## src/rtl/smg_scan_ctrl.sv

```systemverilog
// rtl/smg_scan_ctrl.sv - digit-scan prescaler, bitsel rotation and frame-aligned display register
// Accepts new display values through a one-entry buffer and commits them only at frame ends.
module smg_scan_ctrl #(
   parameter int          DIV_WIDTH = 16,
   parameter int unsigned DIV_MAX   = 49999
) (
   input  logic        clk,
   input  logic        rst_n,
   input  logic        scan_en,
   input  logic [15:0] din,
   input  logic        din_valid,
   output logic        din_ready,
   output logic [15:0] data_out,
   output logic [1:0]  bitsel,
   output logic        frame_done
);

   localparam logic [DIV_WIDTH-1:0] CNT_MAX = DIV_WIDTH'(DIV_MAX);

   logic [DIV_WIDTH-1:0] cnt;
   logic [15:0]          pend_data;
   logic                 pend_valid;
   logic                 tick;
   logic                 frame_end;
   logic                 accept;

   assign tick      = scan_en && (cnt == CNT_MAX);
   assign frame_end = tick && (bitsel == 2'b11);
   assign din_ready = ~pend_valid;
   assign accept    = din_valid && din_ready;

   always_ff @(posedge clk or negedge rst_n) begin
      if (!rst_n) begin
         cnt        <= '0;
         bitsel     <= 2'b00;
         frame_done <= 1'b0;
      end else begin
         if (tick)
            cnt <= '0;
         else if (scan_en)
            cnt <= cnt + DIV_WIDTH'(1);
         if (tick)
            bitsel <= bitsel + 2'd1;
         frame_done <= frame_end;
      end
   end

   // Commit needs pend_valid=1 and accept needs pend_valid=0, so they never collide;
   // a value accepted on a frame_end cycle waits for the following frame.
   always_ff @(posedge clk or negedge rst_n) begin
      if (!rst_n) begin
         data_out   <= 16'h0000;
         pend_data  <= 16'h0000;
         pend_valid <= 1'b0;
      end else if (frame_end && pend_valid) begin
         data_out   <= pend_data;
         pend_valid <= 1'b0;
      end else if (accept) begin
         pend_data  <= din;
         pend_valid <= 1'b1;
      end
   end

endmodule

```

## config.mk

```make
export PLATFORM = ihp-sg13g2
export DESIGN_NAME = smg_scan_ctrl
export DESIGN_NICKNAME = d
export VERILOG_FILES = /design/src/rtl/smg_scan_ctrl.sv
export SDC_FILE = /design/constraint.sdc
export NUM_CORES = 1
export LEC_CHECK = 0
export BUFFER_PORTS_ARGS = -buffer_cell sg13g2_buf_4
export CAP_MARGIN = 10
export CORE_UTILIZATION = 49
export DETAILED_ROUTE_END_ITERATION = 12
export GPL_TIMING_DRIVEN = 1
export PLACE_DENSITY = 0.81
export SYNTH_ARGS = -nofsm -noshare
export SYNTH_HDL_FRONTEND = slang
export SYNTH_SLANG_ARGS = --single-unit
```

## constraint.sdc

```tcl
create_clock -name clk -period 1.4 [get_ports clk]
set_clock_uncertainty 0.05 [all_clocks]
set_input_delay 0.07 -clock clk [delete_from_list [all_inputs] [get_ports clk]]
set_output_delay 0.07 -clock clk [all_outputs]
set_load 0.02 [all_outputs]
```

==> summary.md, run 1 <==
In this run the worst hold path is classified as in -> reg. The via density per instance was 5.77; the net switching power figure was 0.000452 W. At the worst endpoint, the required time is 1.46 ns.

Detailed placement ended at an HPWL of 4750 um. The tools report the max-slew violation total from the final report as 0. Global routing used 6.07% of the available tracks across all layers. The number of nets in the synthesized netlist was 171. For this design the ratio of total power to cell area is 592 mW/mm2. The die is 123 um wide. The tools report the row count as 23. The clock net in this run drives a total of 52 sinks. The number of flip-flops and latches in the synthesized netlist came out at 52. After synthesis the cells add up to 0.00383 mm2. Counting tap cells, the placed design contains a total of 205 instances. The signal on the critical path passes through buf_1 > nand4_1 > buf_1 > nor3_1 > nand2_1 > xnor2_1. Dividing the detail-routed wire length by the instance count gives 26.5 um. For this design, the slowest cell found on the critical path is sg13g2_nand4_1. The transition time at the pin with the least slew margin came out at 0.285 ns. The delay of the slowest critical-path stage works out to 0.28 ns.

The critical path class was reg -> reg. The tools report the Metal3 usage as 9.00%. The number of hold violations in the final report is 0. Per report_power, the combinational group accounts for 6.7% of the total. In this run the tightest slew margin relative to its limit is 88.7%. The Metal2 usage in global routing came out at 16.3%. Leaving out fill and tap cells, the most frequent cells in the layout are sg13g2_dfrbpq_1 (52), sg13g2_buf_4 (48), sg13g2_mux2_1 (32). The run finished with clean final reports.

In this run switching power makes up 15.3% of total power. Setup slack on the worst reg-to-reg path comes out at 0.06 ns. The initial utilization of the core area, before any placement, comes to 50.2%. The run gives 0.00764 mm2 as the area of the placeable core.

VDD sags by at most 0.00614 V. The final critical-path share of the clock period is 95.4%, and the number of global-route vias before repair is 1545. Share of power burned in registers: 74.8%. Summed over all failing endpoints, the final setup total negative slack is 0 ns.

The final layout contains routed wiring with a total length of 6400 um. Together, buffers and inverters on the worst path number 2. For the worst setup path, the data arrival time is 1.40 ns.

The die is 123 um tall. STA classifies the critical path startpoint as a flip-flop. The maximum number of pins on one net before global-route repair is 9, and the total congestion overflow is 0. For the final cell count without fillers, the log shows 241.

The clock reaches the later pin of the worst-skew pair after 0.23 ns. The net count of the finished layout is 259. The area added between synthesis and finish works out to 30.4%.

TritonCTS built the clock tree. CTS clock-pin slew for the worst setup and hold paths: 0.05 ns. The analysis attributes to cell leakage a power of 204 nW.

Total of warnings raised by yosys: 1. The total number of H-tree levels is 3, and the top-level I/O count is 40. The cell-internal power was 0.00251 W; the number of setup violations in the final report was 0. The final period demand of the worst path is 1.34 ns.

The layout cell share with drive strength beyond 1 was 22.0%; the tapcell count was 0. The count of routing violations after the opening detailed-route iteration was 47; the number of maximum-capacitance constraint violations was 0. The global-route Metal4 utilization was 0%. After global routing, the most crowded layer is Metal2. The number of antenna violations at the first check in global routing is 0, and the area of the die is 0.0152 mm2.

Count of buffers from port buffering: 39. The most common cell after layout, fill and taps aside was sg13g2_dfrbpq_1. The most repeated library cell on the critical path is sg13g2_buf_1. Buffers inserted during clock tree synthesis total 9. Grouping stages by cell kind, the critical path spends the most delay in simple AND/OR/NAND/NOR gates. The maximum fanout along the worst path is 4, and the final antenna-violating net count is 0. Global-route wire length before repair: 10100 um. The logs give 0.523 for the placer's final routability congestion estimate and 3 for the first-pass iteration count of the detailed router. The repair_antennas step left the layout with diodes totalling 0. Synthesis produced a netlist whose cell count is 151. The clock passes through at most 2 buffers. The run gives 0.749 GHz as the upper clock frequency limit.

The worst setup path is captured at a flip-flop. The proportion of power drawn by the clock network is 18.5%. The number of remaining DRC errors was 0; the average cell area after synthesis was 25.4 um2.

The cell sitting at the root of the clock tree is a sg13g2_buf_4. The max-fanout violation count is 0, and the via total after detailed routing is 1390. Counting distinct cell types in the post-synthesis netlist gives 19. Setup repair after global routing could not meet its margin everywhere. The fraction of the yosys area taken by sequential cells is 66.4%.
[power by group through the flow]
stage | Combinational [W] | Sequential [W] | Clock, W
after floorplan | 0.0000811 | 0.00223 | 0
after global placement | 0.000155 | 0.00223 | 0
after detailed placement | 0.000161 | 0.00224 | 0
after CTS | 0.000196 | 0.00221 | 0.000562
after global routing | 0.000215 | 0.00222 | 0.000617
final | 0.000197 | 0.00222 | 0.000549
[worst register-to-register path, stage by stage (launching register included)]
cell and delay [ns]:
sg13g2_dfrbpq_1 0.19, sg13g2_buf_1 0.11, sg13g2_nand4_1 0.28, sg13g2_buf_1 0.17
sg13g2_nor3_1 0.20, sg13g2_nand2_1 0.11, sg13g2_xnor2_1 0.10
[cell families after synthesis]
kind of cell | after synthesis | synth area share, %
mux | 32 | 15.1
simple gates | 41 | 10.0
buf+inv | 8 | 1.70
flops | 52 | 66.4
compound gates | 1 | 0.237
xor+xnor | 17 | 6.44
[cell usage after synthesis]
library cell	count	area (um2)
sg13g2_nor3_1	3	27.2
sg13g2_nor4_1	5	54.4
sg13g2_dfrbpq_1	52	2550
sg13g2_xnor2_1	11	160
sg13g2_nand2_1	5	36.3
sg13g2_and4_1	1	14.5
sg13g2_and3_1	2	25.4
sg13g2_buf_1	2	14.5
sg13g2_nor2b_1	2	18.1
sg13g2_nand4_1	6	65.3
sg13g2_inv_1	5	27.2
sg13g2_xor2_1	6	87.1
sg13g2_mux2_1	32	581
sg13g2_nand3_1	5	45.4
sg13g2_and2_1	1	9.07
sg13g2_buf_8	1	23.6
sg13g2_a21oi_1	1	9.07
sg13g2_nor3_2	1	16.3
sg13g2_nor2_1	10	72.6
[state kept, by name (all words and copies together) (netlist names)]
register    count
cnt            16
pend_valid      1
pend_data      16
bitsel          2
data_out       16
frame_done      1
[final cells by class]
type / count / area (um2)
clock inverters: 4 / 21.8
clock buffers: 9 / 131
flip-flops and latches: 52 / 2550
fillers: 343 / 2640
inverters: 5 / 27.2
repair buffers: 80 / 1040
multi-input cells: 91 / 1230
[final timing paths]
path                                      end  startpoint  cells past startpoint
max in group asynchronous       pend_data[11]       rst_n                      4
worst min-delay path                  cnt[13]     scan_en                      4
min in group asynchronous              cnt[8]       rst_n                      2
worst min register to register        cnt[13]     cnt[13]                      1
worst max register to register        cnt[10]      cnt[0]                      6
worst max-delay path                  cnt[10]      cnt[0]                      6
[per-stage QoR]
stage          hold WS, ns  util, %  worst slack [ns]  total power [W]  cell area [um2]
3_5_place_dp         0.177     58.9            0.0464          0.00240             4500
4_1_cts             0.0987     64.9            0.0224          0.00297             4960
6_report             0.122     65.5            0.0641          0.00296             5000
3_3_place_gp         0.174     58.9             0.106          0.00239             4500
2_1_floorplan       0.0932        -            0.0309          0.00231             3830
5_1_grt              0.121     65.5           -0.0275          0.00305             5000
[timing repair]
| action | CTS | global route |
|---|---|---|
| gates resized for setup | 0 | 1 |
| endpoints found under the setup margin | 0 | 16 |
| endpoints found under the hold margin | 24 | 0 |
| hold buffers | 19 | 0 |
| setup buffers | 0 | 4 |
[metal layers]
layer   wire length, um  share of wire [%]
Metal5                0                  0
Metal4               39               0.61
Metal3             2690                 42
Metal2             3660                 57
No activity file was read; power rests on OpenSTA's default activity.
==> run 2, diff against run 1 <==
--- a/config.mk
+++ b/config.mk
@@ -8,6 +8,7 @@
 export BUFFER_PORTS_ARGS = -buffer_cell sg13g2_buf_4
 export CAP_MARGIN = 10
 export CORE_UTILIZATION = 49
+export CTS_CLUSTER_DIAMETER = 50
 export DETAILED_ROUTE_END_ITERATION = 12
 export GPL_TIMING_DRIVEN = 1
 export PLACE_DENSITY = 0.81
==> constraint.sdc (replaced) <==
create_clock -name clk -period 1.4 [get_ports clk]
set_clock_uncertainty 0.05 [all_clocks]
set_input_delay 0.28 -clock clk [delete_from_list [all_inputs] [get_ports clk]]
set_output_delay 0.28 -clock clk [all_outputs]
set_load 0.02 [all_outputs]
==> run 2 against run 1 <==
Non-clock buffer count is 20 lower. Global-route usage is 0.14 points lower. Combinational power is 22% lower. Final area is 6.5% lower. Register-to-register slack better by 0.03 ns. Total power is 0.89% lower. Sequential cell count stayed put. Largest cell class unchanged. Sequential share of layout area is 3.5 points higher. Critical endpoint is now data_out[3].
==> summary.md, run 2 (synthesis gave the netlist of run 1 again) <==
In the layout the commonest cells are sg13g2_dfrbpq_1 (52), sg13g2_buf_4 (48), sg13g2_mux2_1 (32). The buffer and inverter count on the worst path was 1. Setup repair after global routing left no endpoint under its margin. The maximum number of pins on one net before global-route repair is 9.

The via total after detailed routing is 1301, and the overall power after layout is 0.00293 W. In this run the register-to-register setup slack is 0.09 ns. The count of buffers from port buffering works out to 39. Gates resized during post-CTS repair numbered 0.

The tools report the count of hold buffers inserted by post-cts repair as 0. After detailed placement, the design holds a cell count of 208. The number of global-route vias before repair was 1427. The floorplan has 23 rows. The worst register-to-register path ends at data_out[3]. In this run the worst hold path is classified as in -> reg. 40 I/O pins were placed.

The tools report the start point of the worst hold path as scan_en. The tools report the effective utilization at floorplan as 50.2%. The max-slew violation total from the final report came out at 0. The final period demand of the worst path is 1.31 ns, and the antenna diode instance count is 0. Cell with the biggest individual delay on the critical path: sg13g2_dfrbpq_1. In this run the critical register-to-register path is launched from cnt[7].

The critical path data arrival time is 1.38 ns. The H-tree was split into 3 levels. The clock latency on the worst-skew pair was 0.23 ns; the final critical-path share of the clock period was 93.6%.

The path with the worst hold slack has its endpoint at cnt[0]. The number of remaining DRC errors came out at 0. The run gives 9810 um as the global-route wire length before repair. For the number of setup violations in the final report, the log shows 0. The per-cell routed wire length was 28.4 um. Post-CTS timing repair inserted 0 buffers for setup. The signal on the critical path passes through nor4_1 > nand4_1 > nor3_2 > buf_1 > mux2_1. The largest vdd supply drop was 0.00515 V; the HPWL reported at the end of detailed placement was 5000 um. The delay of the slowest critical-path stage works out to 0.22 ns. The number of maximum-capacitance constraint violations came out at 0. The run gives 6280 um as the routed wire length. Power per standard cell area: 627 mW/mm2. TritonCTS built the clock tree. Most common cell after layout, fill and taps aside: sg13g2_dfrbpq_1. In this run the horizontal extent of the chip is 123 um. STA puts the critical path data required time at 1.47 ns.

The logs give 0 for the final antenna-violating net count and 219 nW for the leakage power of the design. In the final layout, the registers with the most flip-flops are cnt x16, data_out x16, pend_data x16. Clock tree synthesis found a total of 52 sinks.

The CTS clock-pin slew for the worst setup and hold paths was 0.05 ns; the number of cell instances on the worst register-to-register path was 5. In this design, the largest share of critical-path delay is due to simple AND/OR/NAND/NOR gates. For the number of hold violations in the final report, the log shows 0. The normalized max-slew margin is 89.1%, and the layout cell share with drive strength beyond 1 is 24.9%. The smallest hold slack is 0.144 ns. STA classifies the critical path startpoint as a flip-flop. Along the worst path, the maximum fanout reaches 7. Die outline height: 123 um. The run finished with clean final reports. Summed over all layers, the global routing overflow is 0. For the upper clock frequency limit, the log shows 0.763 GHz.

The placer's final routability congestion estimate came out at 0.524. Relative to the synthesized area, the layout overhead comes to 22.0%. The finished layout holds 221 standard cells, fillers aside. The floorplan step defined a core boundary enclosing 0.00764 mm2. For the number of antenna violations at the first check in global routing, the log shows 0. In the global route stage, overall resource usage came out at 5.94%. The flow inserted 0 tap cells. Dividing the detail-routed via count by the number of cells gives 5.89. The tools report the max-fanout violation count as 0.

The number of stages on the worst hold path works out to 2. For this block, the initial DRC count from the detailed router was 44. The first detailed-routing pass ran for 4 iterations. The die covers 0.0152 mm2. Summed over all failing endpoints, the final setup total negative slack is 0 ns.

Clock tree buffer depth: 2. The worst setup path is captured at a flip-flop. At the pin with the least slew margin, the transition time is 0.273 ns. The run gives 239 as the final-stage net count. The clock root buffer master is sg13g2_buf_4.

Critical path class: reg -> reg. Total CTS buffers: 9.
-- run 2: layer usage --
layer   GRT usage [%]  wire length, um  up-vias
Metal1              -                -      704
Metal2           15.3             3580      591
Metal3           9.23             2690        6
Metal4              0               17        0
Metal5              0                0        -
-- run 2: where the power goes --
group / internal (W) / switching, W
logic: 0.0000913 / 0.0000613
registers: 0.00214 / 0.0000771
clock network: 0.000246 / 0.000316
total: 0.00248 / 0.000454
-- run 2: layout make-up --
| cell class | instances | area (um2) |
|---|---|---|
| fill | 355 | 2960 |
| sequential | 52 | 2550 |
| multi-input combinational | 91 | 1220 |
| timing repair buffer | 60 | 729 |
| clock buffer | 9 | 131 |
| inverter | 5 | 27.2 |
| clock inverter | 4 | 21.8 |
-- run 2: worst max-delay path by stage --
stage	startpoint	endpoint	slack, ns	cells past startpoint
detailed placement	scan_en	data_out[3]	0.03	6
finish	cnt[7]	data_out[3]	0.09	5
global route	cnt[11]	data_out[3]	0.003	5
CTS	cnt[11]	data_out[3]	0.07	5
global placement	scan_en	data_out[1]	0.08	6
floorplan	scan_en	data_out[10]	0.02	5
-- run 2: metrics by stage --
step                      utilization (%)  setup WS, ns  instance area [um2]
after CTS                            61.2        0.0727                 4680
after global placement               59.3        0.0774                 4530
after floorplan                         -        0.0215                 3830
after global routing                 61.2       0.00266                 4680
after detailed placement             59.3        0.0302                 4530
final                                61.2        0.0901                 4680
==> run 3, diff against run 2 <==
==> constraint.sdc (replaced) <==
create_clock -name clk -period 1.4 [get_ports clk]
set_clock_uncertainty 0.05 [all_clocks]
set_input_delay 0.14 -clock clk [delete_from_list [all_inputs] [get_ports clk]]
set_output_delay 0.14 -clock clk [all_outputs]
set_load 0.02 [all_outputs]
==> run 3 against run 2 <==
Sequential share of layout area fell by 0.34 points. Critical path depth did not move. Clock power shrank 1%. First-iteration DRC count is 30% higher. Total power down 0.16%. Clock-buffer cell count is the same. Sequential cell count is the same. Register-to-register slack lost 0.03 ns. Utilization is 0.38 points higher. Routed wire length decreased by 2.0%. Largest power group unchanged. Non-clock buffer count stayed put.
==> summary.md, run 3 (synthesis gave the netlist of run 1 again) <==
The total congestion overflow is 0, and the final antenna-violating net count is 0. No sink is reached through more buffers than the 2 on the longest clock path. The total number of H-tree levels is 3. The delay of the slowest critical-path stage was 0.24 ns.

In the layout the commonest cells are sg13g2_dfrbpq_1 (52), sg13g2_buf_4 (50), sg13g2_mux2_1 (32). The cell with the biggest individual delay on the critical path is sg13g2_dfrbpq_1. Of the cells placed in the final design, the portion with a size suffix greater than 1 is 24.9%. In the final layout, the registers with the most flip-flops are cnt x16, data_out x16, pend_data x16. Setup repair after global routing could not meet its margin everywhere. The buffer and inverter count on the worst path came out at 1.

After floorplanning, the core was sized to cover 0.00764 mm2. Net switching is 15.4% of the power. The largest delay contributor family on the critical path is simple AND/OR/NAND/NOR gates.

For the proportion of power drawn by the clock network, the log shows 19.0%. Setup slack of the critical path after layout: 0.0560 ns. Data on the critical path is required at its endpoint by 1.47 ns.

The largest vdd supply drop is 0.00736 V. STA classifies the critical path endpoint as a flip-flop. After layout, the worst path uses 96.0% of the clock period. The worst register-to-register path begins at cnt[0]. The logs give 6160 um for the routed wire length and 1.41 ns for the critical path data arrival time.

For the worst-skew pair, the clock arrives at the later sink with an insertion delay of 0.23 ns. The global-route Metal4 utilization was 0%; the number of stages on the worst hold path was 2. The final period demand of the worst path is 1.34 ns. For the final-stage net count, the log shows 239.

The logs give 87.2% for the normalized max-slew margin and 9.14% for the Metal3 usage. After legalization and detailed placement, the total HPWL measured 4860 um. For the number of maximum-capacitance constraint violations, the log shows 0.

Once layout is complete, the cells apart from fillers number 221. At the pin with the least slew margin, the transition time is 0.321 ns. The tools report the placer's final routability congestion estimate as 0.513.

Max-fanout violation count: 0. Effective utilization at floorplan: 50.2%. The run gives 9 as the total CTS buffers.

The flow ran to the end, and the final reports show no timing, DRC or antenna violations. The run gives 0 as the max-slew violation total from the final report. The path with the worst hold slack has its endpoint at pend_data[15].

Timing would allow up to 0.744 GHz. Dividing the detail-routed wire length by the instance count gives 27.9 um. Overall power consumption after layout is estimated at 0.00293 W.

Combinational cells account for 5.2% of the total power. The number of global-route vias before repair was 1486; the CTS clock-pin slew for the worst setup and hold paths was 0.05 ns. Clock sink total: 52.

The library cell used most frequently in the layout, excluding fill and tap cells, is sg13g2_dfrbpq_1. The slack of the worst reg-to-reg path was 0.06 ns. The busiest layer in global routing is Metal2.

The maximum fanout along the worst path is 8, and the share of power burned in registers is 75.8%. The internal portion of the total power is 0.00248 W. 40 I/O pins were placed.

Traced cell by cell, the critical path runs through and4_1 > nand4_1 > nor3_2 > buf_4 > mux2_1. The power per standard cell area works out to 622 mW/mm2. After the first detailed-routing iteration, the DRC count stood at 57.

The Metal2 usage in global routing is 15.7%. In this run the critical register-to-register path is captured at data_out[10]. The tools report the number of setup violations in the final report as 0.

The pre-antenna-repair detailed-routing pass consisted of 4 iterations. The tools report the clock root buffer master as sg13g2_buf_4. From left edge to right edge, the die measures 123 um.

The die covers 0.0152 mm2. For this run, the total global-route usage over all layers was measured as 6.00%. The design received a total of 0 well taps at floorplan. The smallest hold slack was 0.0448 ns; the number of remaining DRC errors was 0. The tools report the global-route wire length before repair as 10000 um. The die outline height is 123 um, and the area added between synthesis and finish is 22.8%.

The logs give 1343 for the via total after detailed routing and 0 for the antenna diode instance count. In this run, placement finished with an instance count of 205. The row count is 23. Using the TritonRoute via totals, the vias-per-cell ratio works out to 6.08. The run gives 0.000451 W as the net switching power figure.

Counting cells, the worst reg-to-reg path comes to 5. The tools report the startpoint kind of the worst setup timing path as a flip-flop. The critical path is of the reg -> reg type.

The tools report the maximum number of pins on one net before global-route repair as 9. The tools report the leakage power of the design as 215 nW. The path class of the tightest hold or removal check is in -> reg. The tools report the number of antenna violations at the first check in global routing as 0.

The count of buffers added on input and output ports is 39. Timing analysis after detailed placement gives a worst setup slack of 0.0451 ns. TritonCTS built the clock tree. Start point of the worst hold path: din[15]. For the number of hold violations in the final report, the log shows 0.
## run 3: changes by cell type in the layout (fill, tap and decap cells not counted)
cell / before / now
sg13g2_dlygate4sd3_1: 0 / 1
sg13g2_buf_2: 6 / 3
sg13g2_nor4_2: 0 / 1
sg13g2_nor4_1: 5 / 4
sg13g2_buf_4: 48 / 50
## run 3: worst max-delay path by stage
| stage | slack [ns] | end | cells past startpoint | from |
|---|---|---|---|---|
| 5_1_grt | -0.01 | data_out[10] | 5 | cnt[0] |
| 6_report | 0.06 | data_out[10] | 5 | cnt[0] |
| 3_5_place_dp | 0.05 | data_out[5] | 5 | cnt[11] |
| 2_1_floorplan | 0.03 | data_out[10] | 5 | cnt[0] |
| 4_1_cts | 0.03 | data_out[10] | 5 | cnt[11] |
| 3_3_place_gp | 0.10 | data_out[11] | 5 | cnt[11] |
## run 3: layout make-up
type | instances | area (um2)
Clock buffer | 9 | 131
Fill cell | 374 | 2930
Timing Repair Buffer | 60 | 748
Clock inverter | 4 | 21.8
Sequential cell | 52 | 2550
Inverter | 5 | 27.2
Multi-Input combinational cell | 91 | 1230
## run 3: routing by layer
layer   wire (um)  up-vias
Metal1          -      714
Metal2       3450      617
Metal3       2680       12
Metal4         32        0
Metal5          0        -
## run 3: power by group through the flow
stage	Clock [W]	Sequential (W)	Combinational, W
floorplan	0	0.00223	0.0000811
global placement	0	0.00224	0.000143
detailed placement	0	0.00225	0.000150
CTS	0.000568	0.00222	0.000152
global route	0.000629	0.00223	0.000170
finish	0.000555	0.00222	0.000153
## run 3: per-stage QoR
step                area (um2)  TNS [ns]  utilization (%)
floorplan                 3830         0                -
global placement          4500         0             58.9
detailed placement        4500         0             58.9
CTS                       4650         0             60.9
global route              4710   -0.0269             61.6
finish                    4710         0             61.6
## run 3: timing repair
item,in CTS,in global routing
hold endpoints to repair,0,1
setup buffers,0,2
endpoints found under the setup margin,0,17
resized for setup,0,3
hold buffers,0,1
